==> src/rtl/wb_bus_arbiter_pkg.sv <==
// Shared constants for the writeback/CDB arbiter: sizes, FU ids and the
// {valid, rob, rd, result} bus word layout.
package wb_bus_arbiter_pkg;

  localparam int NUM_FU   = 4;
  localparam int NUM_BUS  = 3;
  localparam int PREG_W   = 6;
  localparam int ROB_W    = 6;
  localparam int DATA_W   = 32;
  localparam int FU_IDX_W = $clog2(NUM_FU);

  localparam int BUS_WIDTH      = 1 + ROB_W + PREG_W + DATA_W;
  localparam int BUS_RESULT_LSB = 0;
  localparam int BUS_RESULT_MSB = DATA_W - 1;
  localparam int BUS_RD_LSB     = DATA_W;
  localparam int BUS_RD_MSB     = DATA_W + PREG_W - 1;
  localparam int BUS_ROB_LSB    = DATA_W + PREG_W;
  localparam int BUS_ROB_MSB    = DATA_W + PREG_W + ROB_W - 1;
  localparam int BUS_VALID      = BUS_WIDTH - 1;

  typedef enum logic [FU_IDX_W-1:0] {
    FU_ALU0 = 2'd0,
    FU_ALU1 = 2'd1,
    FU_ALU2 = 2'd2,
    FU_LSU  = 2'd3
  } fu_id_e;

  typedef logic [BUS_WIDTH-1:0] bus_word_t;

  function automatic bus_word_t bus_pack(input logic v, input logic [ROB_W-1:0] rob,
                                         input logic [PREG_W-1:0] rd,
                                         input logic [DATA_W-1:0] data);
    return {v, rob, rd, data};
  endfunction

endpackage

==> src/rtl/wb_bus_arbiter_if.sv <==
// FU completion handshake and CDB broadcast signals of the writeback arbiter.
interface wb_bus_arbiter_if;
  import wb_bus_arbiter_pkg::*;

  logic                       flush;
  logic [NUM_FU-1:0]          fu_valid;
  logic [NUM_FU-1:0]          fu_ready;
  logic [NUM_FU*PREG_W-1:0]   fu_rd;
  logic [NUM_FU*ROB_W-1:0]    fu_rob;
  logic [NUM_FU*DATA_W-1:0]   fu_result;
  logic [ROB_W-1:0]           rob_head;
  logic [NUM_BUS-1:0]         bus_valid;
  logic [NUM_BUS*PREG_W-1:0]  bus_rd;
  logic [NUM_BUS*ROB_W-1:0]   bus_rob;
  logic [NUM_BUS*DATA_W-1:0]  bus_result;
  logic [FU_IDX_W-1:0]        rr_ptr;

  modport slave (
    input  flush, fu_valid, fu_rd, fu_rob, fu_result, rob_head,
    output fu_ready, bus_valid, bus_rd, bus_rob, bus_result, rr_ptr
  );

  modport master (
    output flush, fu_valid, fu_rd, fu_rob, fu_result, rob_head,
    input  fu_ready, bus_valid, bus_rd, bus_rob, bus_result, rr_ptr
  );

endinterface

==> src/rtl/wb_bus_arbiter_pick.sv <==
// Combinational grant picker: up to NUM_BUS requesters, round-robin from a start
// index, or oldest-first by ROB age when WB_AGE_PRIO_EN is defined.
module wb_pick
  import wb_bus_arbiter_pkg::*;
(
  input  logic [NUM_FU-1:0]           req_i,
`ifdef WB_AGE_PRIO_EN
  input  logic [NUM_FU*ROB_W-1:0]     age_i,
`else
  input  logic [FU_IDX_W-1:0]         start_i,
`endif
  output logic [NUM_BUS-1:0]          gnt_vld_o,
  output logic [NUM_BUS*FU_IDX_W-1:0] gnt_idx_o
);

`ifdef WB_AGE_PRIO_EN
  logic [NUM_FU-1:0]   taken;
  logic                found;
  logic [FU_IDX_W-1:0] best;
  logic [ROB_W-1:0]    best_age;

  // Repeated min-search; strict '<' leaves ties with the lower FU index.
  always_comb begin
    gnt_vld_o = '0;
    gnt_idx_o = '0;
    taken     = '0;
    found     = 1'b0;
    best      = '0;
    best_age  = '0;
    for (int b = 0; b < NUM_BUS; b++) begin
      found    = 1'b0;
      best     = '0;
      best_age = '0;
      for (int i = 0; i < NUM_FU; i++) begin
        if (req_i[i] && !taken[i] &&
            (!found || (age_i[i*ROB_W +: ROB_W] < best_age))) begin
          found    = 1'b1;
          best     = FU_IDX_W'(i);
          best_age = age_i[i*ROB_W +: ROB_W];
        end
      end
      if (found) begin
        gnt_vld_o[b]                         = 1'b1;
        gnt_idx_o[b*FU_IDX_W +: FU_IDX_W]    = best;
        taken[best]                          = 1'b1;
      end
    end
  end
`else
  int                  cnt;
  logic [FU_IDX_W-1:0] idx;

  always_comb begin
    gnt_vld_o = '0;
    gnt_idx_o = '0;
    cnt       = 0;
    idx       = '0;
    for (int k = 0; k < NUM_FU; k++) begin
      idx = FU_IDX_W'((int'(start_i) + k) % NUM_FU);
      if (req_i[idx]) begin
        for (int b = 0; b < NUM_BUS; b++) begin
          if (cnt == b) begin
            gnt_vld_o[b]                      = 1'b1;
            gnt_idx_o[b*FU_IDX_W +: FU_IDX_W] = idx;
          end
        end
        cnt = cnt + 1;
      end
    end
  end
`endif

endmodule

==> src/rtl/wb_bus_arbiter.sv <==
// Writeback arbiter: one holding slot per FU, up to NUM_BUS registered CDB grants
// per cycle. Define WB_AGE_PRIO_EN for oldest-first instead of round-robin priority.
module wb_bus_arbiter
  import wb_bus_arbiter_pkg::*;
(
  input  logic             clk,
  input  logic             rst,
  wb_bus_arbiter_if.slave  bus_if
);

  logic [NUM_FU-1:0]          hold_valid_q, hold_valid_d;
  logic [PREG_W-1:0]          hold_rd_q   [NUM_FU];
  logic [ROB_W-1:0]           hold_rob_q  [NUM_FU];
  logic [DATA_W-1:0]          hold_data_q [NUM_FU];
  bus_word_t                  bus_q [NUM_BUS];
  bus_word_t                  bus_d [NUM_BUS];
  logic [FU_IDX_W-1:0]        rr_ptr_q, rr_ptr_d;

  logic [NUM_BUS-1:0]          gnt_vld;
  logic [NUM_BUS*FU_IDX_W-1:0] gnt_idx;
  logic [NUM_FU-1:0]           grant;
  logic [NUM_FU-1:0]           accept;
  logic [FU_IDX_W-1:0]         sel;

`ifdef WB_AGE_PRIO_EN
  logic [NUM_FU*ROB_W-1:0] age;

  // Modular distance from the ROB head handles head wrap-around for free.
  always_comb begin
    age = '0;
    for (int i = 0; i < NUM_FU; i++)
      age[i*ROB_W +: ROB_W] = hold_rob_q[i] - bus_if.rob_head;
  end

  wb_pick u_pick (
    .req_i     (hold_valid_q),
    .age_i     (age),
    .gnt_vld_o (gnt_vld),
    .gnt_idx_o (gnt_idx)
  );
`else
  logic unused_rob_head;
  assign unused_rob_head = ^bus_if.rob_head;

  wb_pick u_pick (
    .req_i     (hold_valid_q),
    .start_i   (rr_ptr_q),
    .gnt_vld_o (gnt_vld),
    .gnt_idx_o (gnt_idx)
  );
`endif

  always_comb begin
    grant = '0;
    for (int b = 0; b < NUM_BUS; b++)
      if (gnt_vld[b]) grant[gnt_idx[b*FU_IDX_W +: FU_IDX_W]] = 1'b1;
  end

  // Ready depends only on registered state and flush, never on fu_valid.
  assign bus_if.fu_ready = {NUM_FU{!bus_if.flush}} & (~hold_valid_q | grant);
  assign accept          = bus_if.fu_valid & bus_if.fu_ready;

  always_comb begin
    hold_valid_d = (hold_valid_q & ~grant) | accept;
    rr_ptr_d     = rr_ptr_q;
    sel          = '0;
    for (int b = 0; b < NUM_BUS; b++) begin
      bus_d[b] = '0;
      if (gnt_vld[b]) begin
        sel      = gnt_idx[b*FU_IDX_W +: FU_IDX_W];
        bus_d[b] = bus_pack(1'b1, hold_rob_q[sel], hold_rd_q[sel], hold_data_q[sel]);
`ifndef WB_AGE_PRIO_EN
        rr_ptr_d = FU_IDX_W'((int'(sel) + 1) % NUM_FU);
`endif
      end
    end
`ifdef WB_AGE_PRIO_EN
    rr_ptr_d = '0;
`endif
    if (bus_if.flush) begin
      hold_valid_d = '0;
      rr_ptr_d     = rr_ptr_q;
      for (int b = 0; b < NUM_BUS; b++) bus_d[b] = '0;
    end
  end

  always_ff @(posedge clk or posedge rst) begin
    if (rst) begin
      hold_valid_q <= '0;
      rr_ptr_q     <= '0;
      for (int b = 0; b < NUM_BUS; b++) bus_q[b] <= '0;
    end else begin
      hold_valid_q <= hold_valid_d;
      rr_ptr_q     <= rr_ptr_d;
      for (int b = 0; b < NUM_BUS; b++) bus_q[b] <= bus_d[b];
    end
  end

  // Payload needs no reset: it is only observed behind hold_valid_q.
  always_ff @(posedge clk) begin
    for (int i = 0; i < NUM_FU; i++) begin
      if (accept[i]) begin
        hold_rd_q[i]   <= bus_if.fu_rd[i*PREG_W +: PREG_W];
        hold_rob_q[i]  <= bus_if.fu_rob[i*ROB_W +: ROB_W];
        hold_data_q[i] <= bus_if.fu_result[i*DATA_W +: DATA_W];
      end
    end
  end

  always_comb begin
    bus_if.bus_valid  = '0;
    bus_if.bus_rd     = '0;
    bus_if.bus_rob    = '0;
    bus_if.bus_result = '0;
    for (int b = 0; b < NUM_BUS; b++) begin
      bus_if.bus_valid[b]                    = bus_q[b][BUS_VALID];
      bus_if.bus_rob[b*ROB_W +: ROB_W]       = bus_q[b][BUS_ROB_MSB:BUS_ROB_LSB];
      bus_if.bus_rd[b*PREG_W +: PREG_W]      = bus_q[b][BUS_RD_MSB:BUS_RD_LSB];
      bus_if.bus_result[b*DATA_W +: DATA_W]  = bus_q[b][BUS_RESULT_MSB:BUS_RESULT_LSB];
    end
  end

  assign bus_if.rr_ptr = rr_ptr_q;

endmodule

==> src/flat_wrapper.sv <==
// flat-port wrapper written by rule: the top's interface ports become plain ports
module wb_bus_arbiter_flat import wb_bus_arbiter_pkg::*;
  (clk, rst, bus_if_flush, bus_if_fu_valid, bus_if_fu_rd, bus_if_fu_rob, bus_if_fu_result, bus_if_rob_head, bus_if_fu_ready, bus_if_bus_valid, bus_if_bus_rd, bus_if_bus_rob, bus_if_bus_result, bus_if_rr_ptr);
  wb_bus_arbiter_if bus_if_i ();
  input  logic clk;
  input  logic rst;
  input wire logic [$bits(bus_if_i.flush)-1:0] bus_if_flush;
  input wire logic [$bits(bus_if_i.fu_valid)-1:0] bus_if_fu_valid;
  input wire logic [$bits(bus_if_i.fu_rd)-1:0] bus_if_fu_rd;
  input wire logic [$bits(bus_if_i.fu_rob)-1:0] bus_if_fu_rob;
  input wire logic [$bits(bus_if_i.fu_result)-1:0] bus_if_fu_result;
  input wire logic [$bits(bus_if_i.rob_head)-1:0] bus_if_rob_head;
  output wire logic [$bits(bus_if_i.fu_ready)-1:0] bus_if_fu_ready;
  output wire logic [$bits(bus_if_i.bus_valid)-1:0] bus_if_bus_valid;
  output wire logic [$bits(bus_if_i.bus_rd)-1:0] bus_if_bus_rd;
  output wire logic [$bits(bus_if_i.bus_rob)-1:0] bus_if_bus_rob;
  output wire logic [$bits(bus_if_i.bus_result)-1:0] bus_if_bus_result;
  output wire logic [$bits(bus_if_i.rr_ptr)-1:0] bus_if_rr_ptr;
  assign bus_if_i.flush = bus_if_flush;
  assign bus_if_i.fu_valid = bus_if_fu_valid;
  assign bus_if_i.fu_rd = bus_if_fu_rd;
  assign bus_if_i.fu_rob = bus_if_fu_rob;
  assign bus_if_i.fu_result = bus_if_fu_result;
  assign bus_if_i.rob_head = bus_if_rob_head;
  assign bus_if_fu_ready = bus_if_i.fu_ready;
  assign bus_if_bus_valid = bus_if_i.bus_valid;
  assign bus_if_bus_rd = bus_if_i.bus_rd;
  assign bus_if_bus_rob = bus_if_i.bus_rob;
  assign bus_if_bus_result = bus_if_i.bus_result;
  assign bus_if_rr_ptr = bus_if_i.rr_ptr;
  wb_bus_arbiter u_core (.clk(clk), .rst(rst), .bus_if(bus_if_i));
endmodule
==> config.mk <==
export PLATFORM = asap7
export DESIGN_NAME = wb_bus_arbiter_flat
export DESIGN_NICKNAME = d
export VERILOG_FILES = /design/src/rtl/wb_bus_arbiter_pkg.sv /design/src/rtl/wb_bus_arbiter_if.sv /design/src/rtl/wb_bus_arbiter_pick.sv /design/src/rtl/wb_bus_arbiter.sv /design/src/flat_wrapper.sv
export SDC_FILE = /design/constraint.sdc
export NUM_CORES = 1
export LEC_CHECK = 0
export BUFFER_PORTS_ARGS = -buffer_cell BUFx2_ASAP7_75t_R
export CORE_ASPECT_RATIO = 1.5
export CORE_MARGIN = 1
export CORE_UTILIZATION = 60
export CORNER = BC
export CTS_CLUSTER_DIAMETER = 25
export DETAILED_ROUTE_END_ITERATION = 10
export PLACE_DENSITY = 0.83
export REMOVE_ABC_BUFFERS = 1
export SETUP_SLACK_MARGIN = 10.0
export SLEW_MARGIN = 20
export SYNTH_ARGS = -nofsm -noshare
export SYNTH_HDL_FRONTEND = slang
export SYNTH_SLANG_ARGS = --single-unit
==> constraint.sdc <==
# times in ps, capacitances in fF
create_clock -name clk -period 820 [get_ports clk]
set_input_delay 82 -clock clk [delete_from_list [all_inputs] [get_ports clk]]
set_output_delay 82 -clock clk [all_outputs]
set_load 2 [all_outputs]
==> results of run 1 <==
-- worst min path at each step --
| stage | slack, ps | depth (start not counted) | endpoint |
|---|---|---|---|
| 2_1_floorplan | 52 | 2 | u_core.bus_if.bus_rd[12] |
| 3_3_place_gp | 53 | 2 | u_core.bus_if.bus_rd[8] |
| 3_5_place_dp | 54 | 2 | u_core.bus_if.bus_result[61] |
| 4_1_cts | 22 | 2 | u_core.hold_data_q[3][7] |
| 5_1_grt | 13 | 2 | u_core.bus_if.bus_result[15] |
| 6_report | 14 | 2 | u_core.bus_if.bus_result[15] |
-- layout by cell type (no fill, tap or decap), types with 3 or more instances in the layout --
master,Yosys,final
OR4x1,47,47
INVx3,2,5
BUFx8,0,4
AOI21x1,47,47
OA222x2,44,44
BUFx3,32,11
AND4x1,3,3
BUFx16f,0,17
INVx1,142,141
BUFx2,91,323
DFFHQNx1,176,176
NOR2x1,190,190
OR2x2,46,46
OA21x2,12,12
DFFASRHQNx1,141,141
OR3x1,48,47
AND2x2,12,12
TIEHIx1,1,141
AO221x1,5,5
AO21x1,189,188
OAI22x1,3,3
AO32x1,92,92
OAI21x1,91,91
NAND2x1,180,180
-- layout make-up --
class	count	area (um^2)	share of cell area [%]
flip-flops and latches	317	105	40.5
repair buffers	341	26.3	10.2
clock inverters	6	0.554	0.214
inverters	146	6.50	2.51
well taps	174	5.07	1.96
tie cells	141	6.17	2.38
multi-input cells	1028	103	39.8
clock buffers	22	6.28	2.43
-- critical path, delay by kind of cell, from the launching register on --
| kind | cells | cell delay [ps] |
|---|---|---|
| compound gates | 2 | 101 |
| flops | 1 | 92 |
| simple gates | 3 | 161 |
| buf+inv | 2 | 94 |
-- cell families after synthesis --
family	count (synthesis)	share of synthesized area (%)
AOI/OAI and AO/OA	489	24.0
adders and majority gates	2	0.116
buffers and inverters	289	8.20
DFF	317	46.3
other	1	0.0193
and+or+nand+nor	537	21.4
-- flip-flops by register name, indices dropped and copies added, names as in the netlist --
name / cells
u_core.hold_rob_q: 24
u_core.bus_if.bus_result: 96
u_core.bus_if.bus_valid: 3
u_core.hold_rd_q: 24
u_core.bus_if.bus_rob: 18
u_core.hold_valid_q: 4
u_core.hold_data_q: 128
u_core.bus_if.bus_rd: 18
u_core.bus_if.rr_ptr: 2
-- metrics by stage --
step	hold WS, ps	util (%)
2_1_floorplan	52.3	-
6_report	13.6	69.6
3_3_place_gp	53.4	67.3
5_1_grt	12.9	69.6
3_5_place_dp	54.1	67.3
4_1_cts	22.0	69.2
-- layer usage --
layer / wire length, um / track usage, % / vias to the layer above
M1: - / - / 6182
M2: 1800 / 33.6 / 9152
M3: 3000 / 32.1 / 1800
M4: 925 / 3.86 / 273
M5: 263 / 4.31 / 4
M6: 0 / 0.0137 / 2
M7: 1 / 0.0481 / -
-- power by group --
group | switching (uW) | internal, uW | total (uW)
logic | 160 | 152 | 313
registers | 80.1 | 557 | 637
clock network | 209 | 221 | 430
==> impl_metrics.env, run 1 <==
export IMPL_cts_buffers_inserted=16
export IMPL_first_global_vias=15790
export IMPL_grt_max_degree=89
export IMPL_synth_ff_type="DFFHQNx1"
export IMPL_cts_tree="done"
export IMPL_stdcell_count=2175
export IMPL_cts_path_max_buffers=3
export IMPL_clk_latency_ps=68
export IMPL_crit_path_start="u_core.hold_valid_q[1]"
export IMPL_power_density_nw_per_um2=5340
export IMPL_reg2reg_depth=7
export IMPL_via_count=17413
export IMPL_drv_slew=23
export IMPL_endpoint="u_core.bus_if.bus_result[52]"
export IMPL_relSlewSlack_pct=-9.29
export IMPL_fill_cells=1961
export IMPL_drt_wl_total_um=6000
export IMPL_peakVddDrop_v=0.00418
export IMPL_hold_viol=0
export IMPL_dieArea_um2=460
export IMPL_status="complete, but fails checks"
export IMPL_top_level_ports=330
export IMPL_hp_class="input pin to async pin"
export IMPL_timing_rr_end="u_core.bus_if.bus_result[52]"
export IMPL_synth_most_common_cell="NOR2x1"
export IMPL_synth_area_leaders="DFFASRHQNx1, DFFHQNx1, NOR2x1, AO21x1, NAND2x1"
export IMPL_clock_sinks=317
export IMPL_fin_crit_sh_pct=71.9
export IMPL_gp_congestion=0.555
export IMPL_grt_setup_unrepaired="false"
export IMPL_fin_ws_ps=230
export IMPL_dp_hpwl_um=3560
export IMPL_synth_seq_area_share_pct=46.3
export IMPL_core_area_um2=372
export IMPL_power_uw=1380
export IMPL_n_antenna_cell=0
export IMPL_fin_area_um2=259
export IMPL_violations="slew limit"
export IMPL_avgSynthCellArea_um2=0.138
export IMPL_grt_pass1_wl_um=8830
export IMPL_r2r_start="u_core.hold_valid_q[1]"
export IMPL_cts_resized=0
export IMPL_antenna_left=0
export IMPL_vias_per_cell=8.01
export IMPL_period_minus_slack_ps=590
export IMPL_place_ws_ps=344
export IMPL_tightest_slew_ps=350
export IMPL_htreeDepth=1
export IMPL_die_h_um=25.8
export IMPL_path_cells="INVx1, AND3x1, OA21x2, NOR3x2, BUFx6f, NAND2x1, AO32x1"
export IMPL_setup_viol=0
export IMPL_max_stage_delay_ps=99
export IMPL_grt_use_total_pct=15.1
export IMPL_fin_skew_ps=8.27
export IMPL_netlist_instances=1635
export IMPL_cp_end_kind="register"
export IMPL_ff2ff_setup_slack_ps=230
export IMPL_place_inst=2142
export IMPL_drive_above_1_share_pct=24.9
export IMPL_numPortBuffers=323
export IMPL_die_w_um=17.9
export IMPL_ys_async_sr_fraction_pct=44.5
export IMPL_cp_start_kind="register"
export IMPL_leakagePower_uw=0.136
export IMPL_drc=0
export IMPL_rows=87
export IMPL_ctsHoldBuffers=0
export IMPL_crit_arrival_ps=641
export IMPL_final_nets=2180
export IMPL_netlist_area_um2=226
export IMPL_setup_tns_ps=0
export IMPL_yosysWarnings=1
export IMPL_root_buffer="BUFx8"
export IMPL_timing_fmax_mhz=1700
export IMPL_path_class="register to register"
export IMPL_post_drt_wl_per_cell_um=2.76
export IMPL_synthDistinctLibCells=38
export IMPL_postCtsSetupBuffers=0
export IMPL_initial_core_util_pct=60.9
export IMPL_synth_top_cell_by_area="DFFASRHQNx1"
export IMPL_ys_ff_latch=317
export IMPL_clk_pin_slew_ps=18
export IMPL_required_ps=871
export IMPL_drt_iter0_drc=411
export IMPL_crit_slowest_cell="NOR3x2"
export IMPL_synth_commonest_cells="NOR2x1, AO21x1, NAND2x1"
export IMPL_path_max_fanout=60
export IMPL_synthToLayoutAreaGrowth_pct=14.3
export IMPL_overflow=0
export IMPL_drt_first_pass_iters=6
export IMPL_synth_top_area_share_pct=23.6
export IMPL_dpl_cell_area_um2=250
export IMPL_drv_cap=0
Power figures use the tool's default switching activity.
==> run 2: changes to the inputs <==
--- a/config.mk
+++ b/config.mk
@@ -8,11 +8,11 @@
 export BUFFER_PORTS_ARGS = -buffer_cell BUFx2_ASAP7_75t_R
 export CORE_ASPECT_RATIO = 1.5
 export CORE_MARGIN = 1
-export CORE_UTILIZATION = 60
+export CORE_UTILIZATION = 57
 export CORNER = BC
 export CTS_CLUSTER_DIAMETER = 25
 export DETAILED_ROUTE_END_ITERATION = 10
-export PLACE_DENSITY = 0.83
+export PLACE_DENSITY = 0.8
 export REMOVE_ABC_BUFFERS = 1
 export SETUP_SLACK_MARGIN = 10.0
 export SLEW_MARGIN = 20
==> constraint.sdc (replaced) <==
# times in ps, capacitances in fF
create_clock -name clk -period 615 [get_ports clk]
set_input_delay 61.5 -clock clk [delete_from_list [all_inputs] [get_ports clk]]
set_output_delay 61.5 -clock clk [all_outputs]
set_load 2 [all_outputs]
==> impl_metrics.env, run 2 (synthesis gave the netlist of run 1 again) <==
export IMPL_dpl_cell_area_um2=251
export IMPL_cts_tree="done"
export IMPL_cts_buffers_inserted=16
export IMPL_cts_path_max_buffers=3
export IMPL_timing_rr_end="u_core.bus_if.bus_result[65]"
export IMPL_dp_hpwl_um=3630
export IMPL_fin_skew_ps=8.45
export IMPL_timing_fmax_mhz=2100
export IMPL_status="finished, final reports clean"
export IMPL_initial_core_util_pct=57.5
export IMPL_final_common_cell="BUFx2"
export IMPL_dieArea_um2=482
export IMPL_ctsHoldBuffers=0
export IMPL_postCtsSetupBuffers=0
export IMPL_period_minus_slack_ps=476
export IMPL_drive_above_1_share_pct=25.0
export IMPL_crit_arrival_ps=524
export IMPL_top_level_ports=330
export IMPL_drv_slew=0
export IMPL_core_area_um2=394
export IMPL_drv_cap=0
export IMPL_peakVddDrop_v=0.00647
export IMPL_clock_sinks=317
export IMPL_grt_setup_unrepaired="false"
export IMPL_path_class="register to register"
export IMPL_clk_latency_ps=70
export IMPL_grt_use_m2_pct=31.8
export IMPL_root_buffer="BUFx8"
export IMPL_numPortBuffers=323
export IMPL_first_global_vias=15787
export IMPL_r2r_start="u_core.hold_valid_q[1]"
export IMPL_grt_max_degree=89
export IMPL_grt_use_m3_pct=31.5
export IMPL_busiest_layer="M2"
export IMPL_gp_congestion=0.564
export IMPL_largest_reg_flops=128
export IMPL_path_max_fanout=46
export IMPL_grt_use_total_pct=14.4
export IMPL_hp_start="bus_if_fu_result[18]"
export IMPL_fin_area_um2=258
export IMPL_cp_end_kind="register"
export IMPL_grt_pass1_wl_um=8820
export IMPL_hold_viol=0
export IMPL_clk_pin_slew_ps=25
export IMPL_rows=90
export IMPL_via_count=17335
export IMPL_leakagePower_uw=0.135
export IMPL_die_h_um=26.4
export IMPL_drc=0
export IMPL_power_density_nw_per_um2=6940
export IMPL_power_uw=1790
export IMPL_setup_tns_ps=0
export IMPL_overflow=0
export IMPL_drt_first_pass_iters=4
export IMPL_fin_crit_sh_pct=77.4
export IMPL_n_antenna_cell=0
export IMPL_synthToLayoutAreaGrowth_pct=14.0
export IMPL_relSlewSlack_pct=23.3
export IMPL_cts_resized=0
export IMPL_final_cell_mix="BUFx2, NOR2x1, AO21x1"
export IMPL_final_nets=2181
export IMPL_required_ps=663
export IMPL_final_util_pct=65.5
export IMPL_hp_class="input pin to register"
export IMPL_antenna_left=0
export IMPL_m4_usage_pct=3.47
export IMPL_ff2ff_setup_slack_ps=139
export IMPL_reg2reg_depth=7
export IMPL_setup_viol=0
export IMPL_whs_ps=2.09
export IMPL_die_w_um=18.3
export IMPL_cp_start_kind="register"
export IMPL_post_drt_wl_per_cell_um=2.75
export IMPL_tightest_slew_ps=245
export IMPL_htreeDepth=1
export IMPL_drt_iter0_drc=577
export IMPL_whs_path_depth=2
export IMPL_largest_register="u_core.hold_data_q"
export IMPL_min_to="u_core.hold_data_q[0][18]"
export IMPL_drt_wl_total_um=6000
export IMPL_vias_per_cell=7.94
==> run 2: how the worst max path moves through the flow <==
stage | cells past startpoint | startpoint | endpoint
finish | 7 | u_core.hold_valid_q[1] | u_core.bus_if.bus_result[65]
global route | 7 | u_core.hold_valid_q[1] | u_core.bus_if.bus_result[65]
CTS | 7 | u_core.hold_valid_q[1] | u_core.bus_if.bus_result[86]
detailed placement | 7 | u_core.hold_valid_q[1] | u_core.bus_if.bus_result[86]
global placement | 7 | u_core.hold_valid_q[1] | u_core.bus_if.bus_result[86]
floorplan | 6 | u_core.hold_valid_q[1] | u_core.bus_if.bus_rob[11]
==> run 2: power breakdown <==
group / switching [uW] / leakage [uW] / total, uW / internal (uW)
registers: 107 / 0.0418 / 850 / 743
clock network: 271 / 0.00579 / 526 / 255
logic: 214 / 0.0872 / 414 / 200
total: 592 / 0.135 / 1790 / 1200
==> run 2: cell type report <==
class	instances	area, um^2
Timing Repair Buffer	342	26.2
Multi-Input combinational cell	1028	103
Sequential cell	317	105
Inverter	146	6.50
Clock buffer	22	5.57
Fill cell	2065	136
Clock inverter	6	0.496
Tie cell	141	6.17
Tap cell	180	5.25
==> run 2: worst max-delay path, cell delays in order, from the launching register on <==
cell	delay, ps
DFFASRHQNx1	91
INVx1	52
AO221x1	29
OA33x2	78
NOR2x2	87
BUFx6f	42
NAND2x1	19
AO32x1	20
==> run 2: per-layer routing <==
layer | vias to the layer above | wire length (um)
M7 | - | 0
M6 | 0 | 0
M5 | 0 | 213
M4 | 230 | 851
M3 | 1610 | 3060
M2 | 9311 | 1880
M1 | 6184 | -
==> run 2: per-stage QoR <==
stage	setup slack, ps	cells
final	139	2182
after global routing	142	2182
after CTS	162	2177
after global placement	170	2149
after detailed placement	167	2149
after floorplan	154	1632
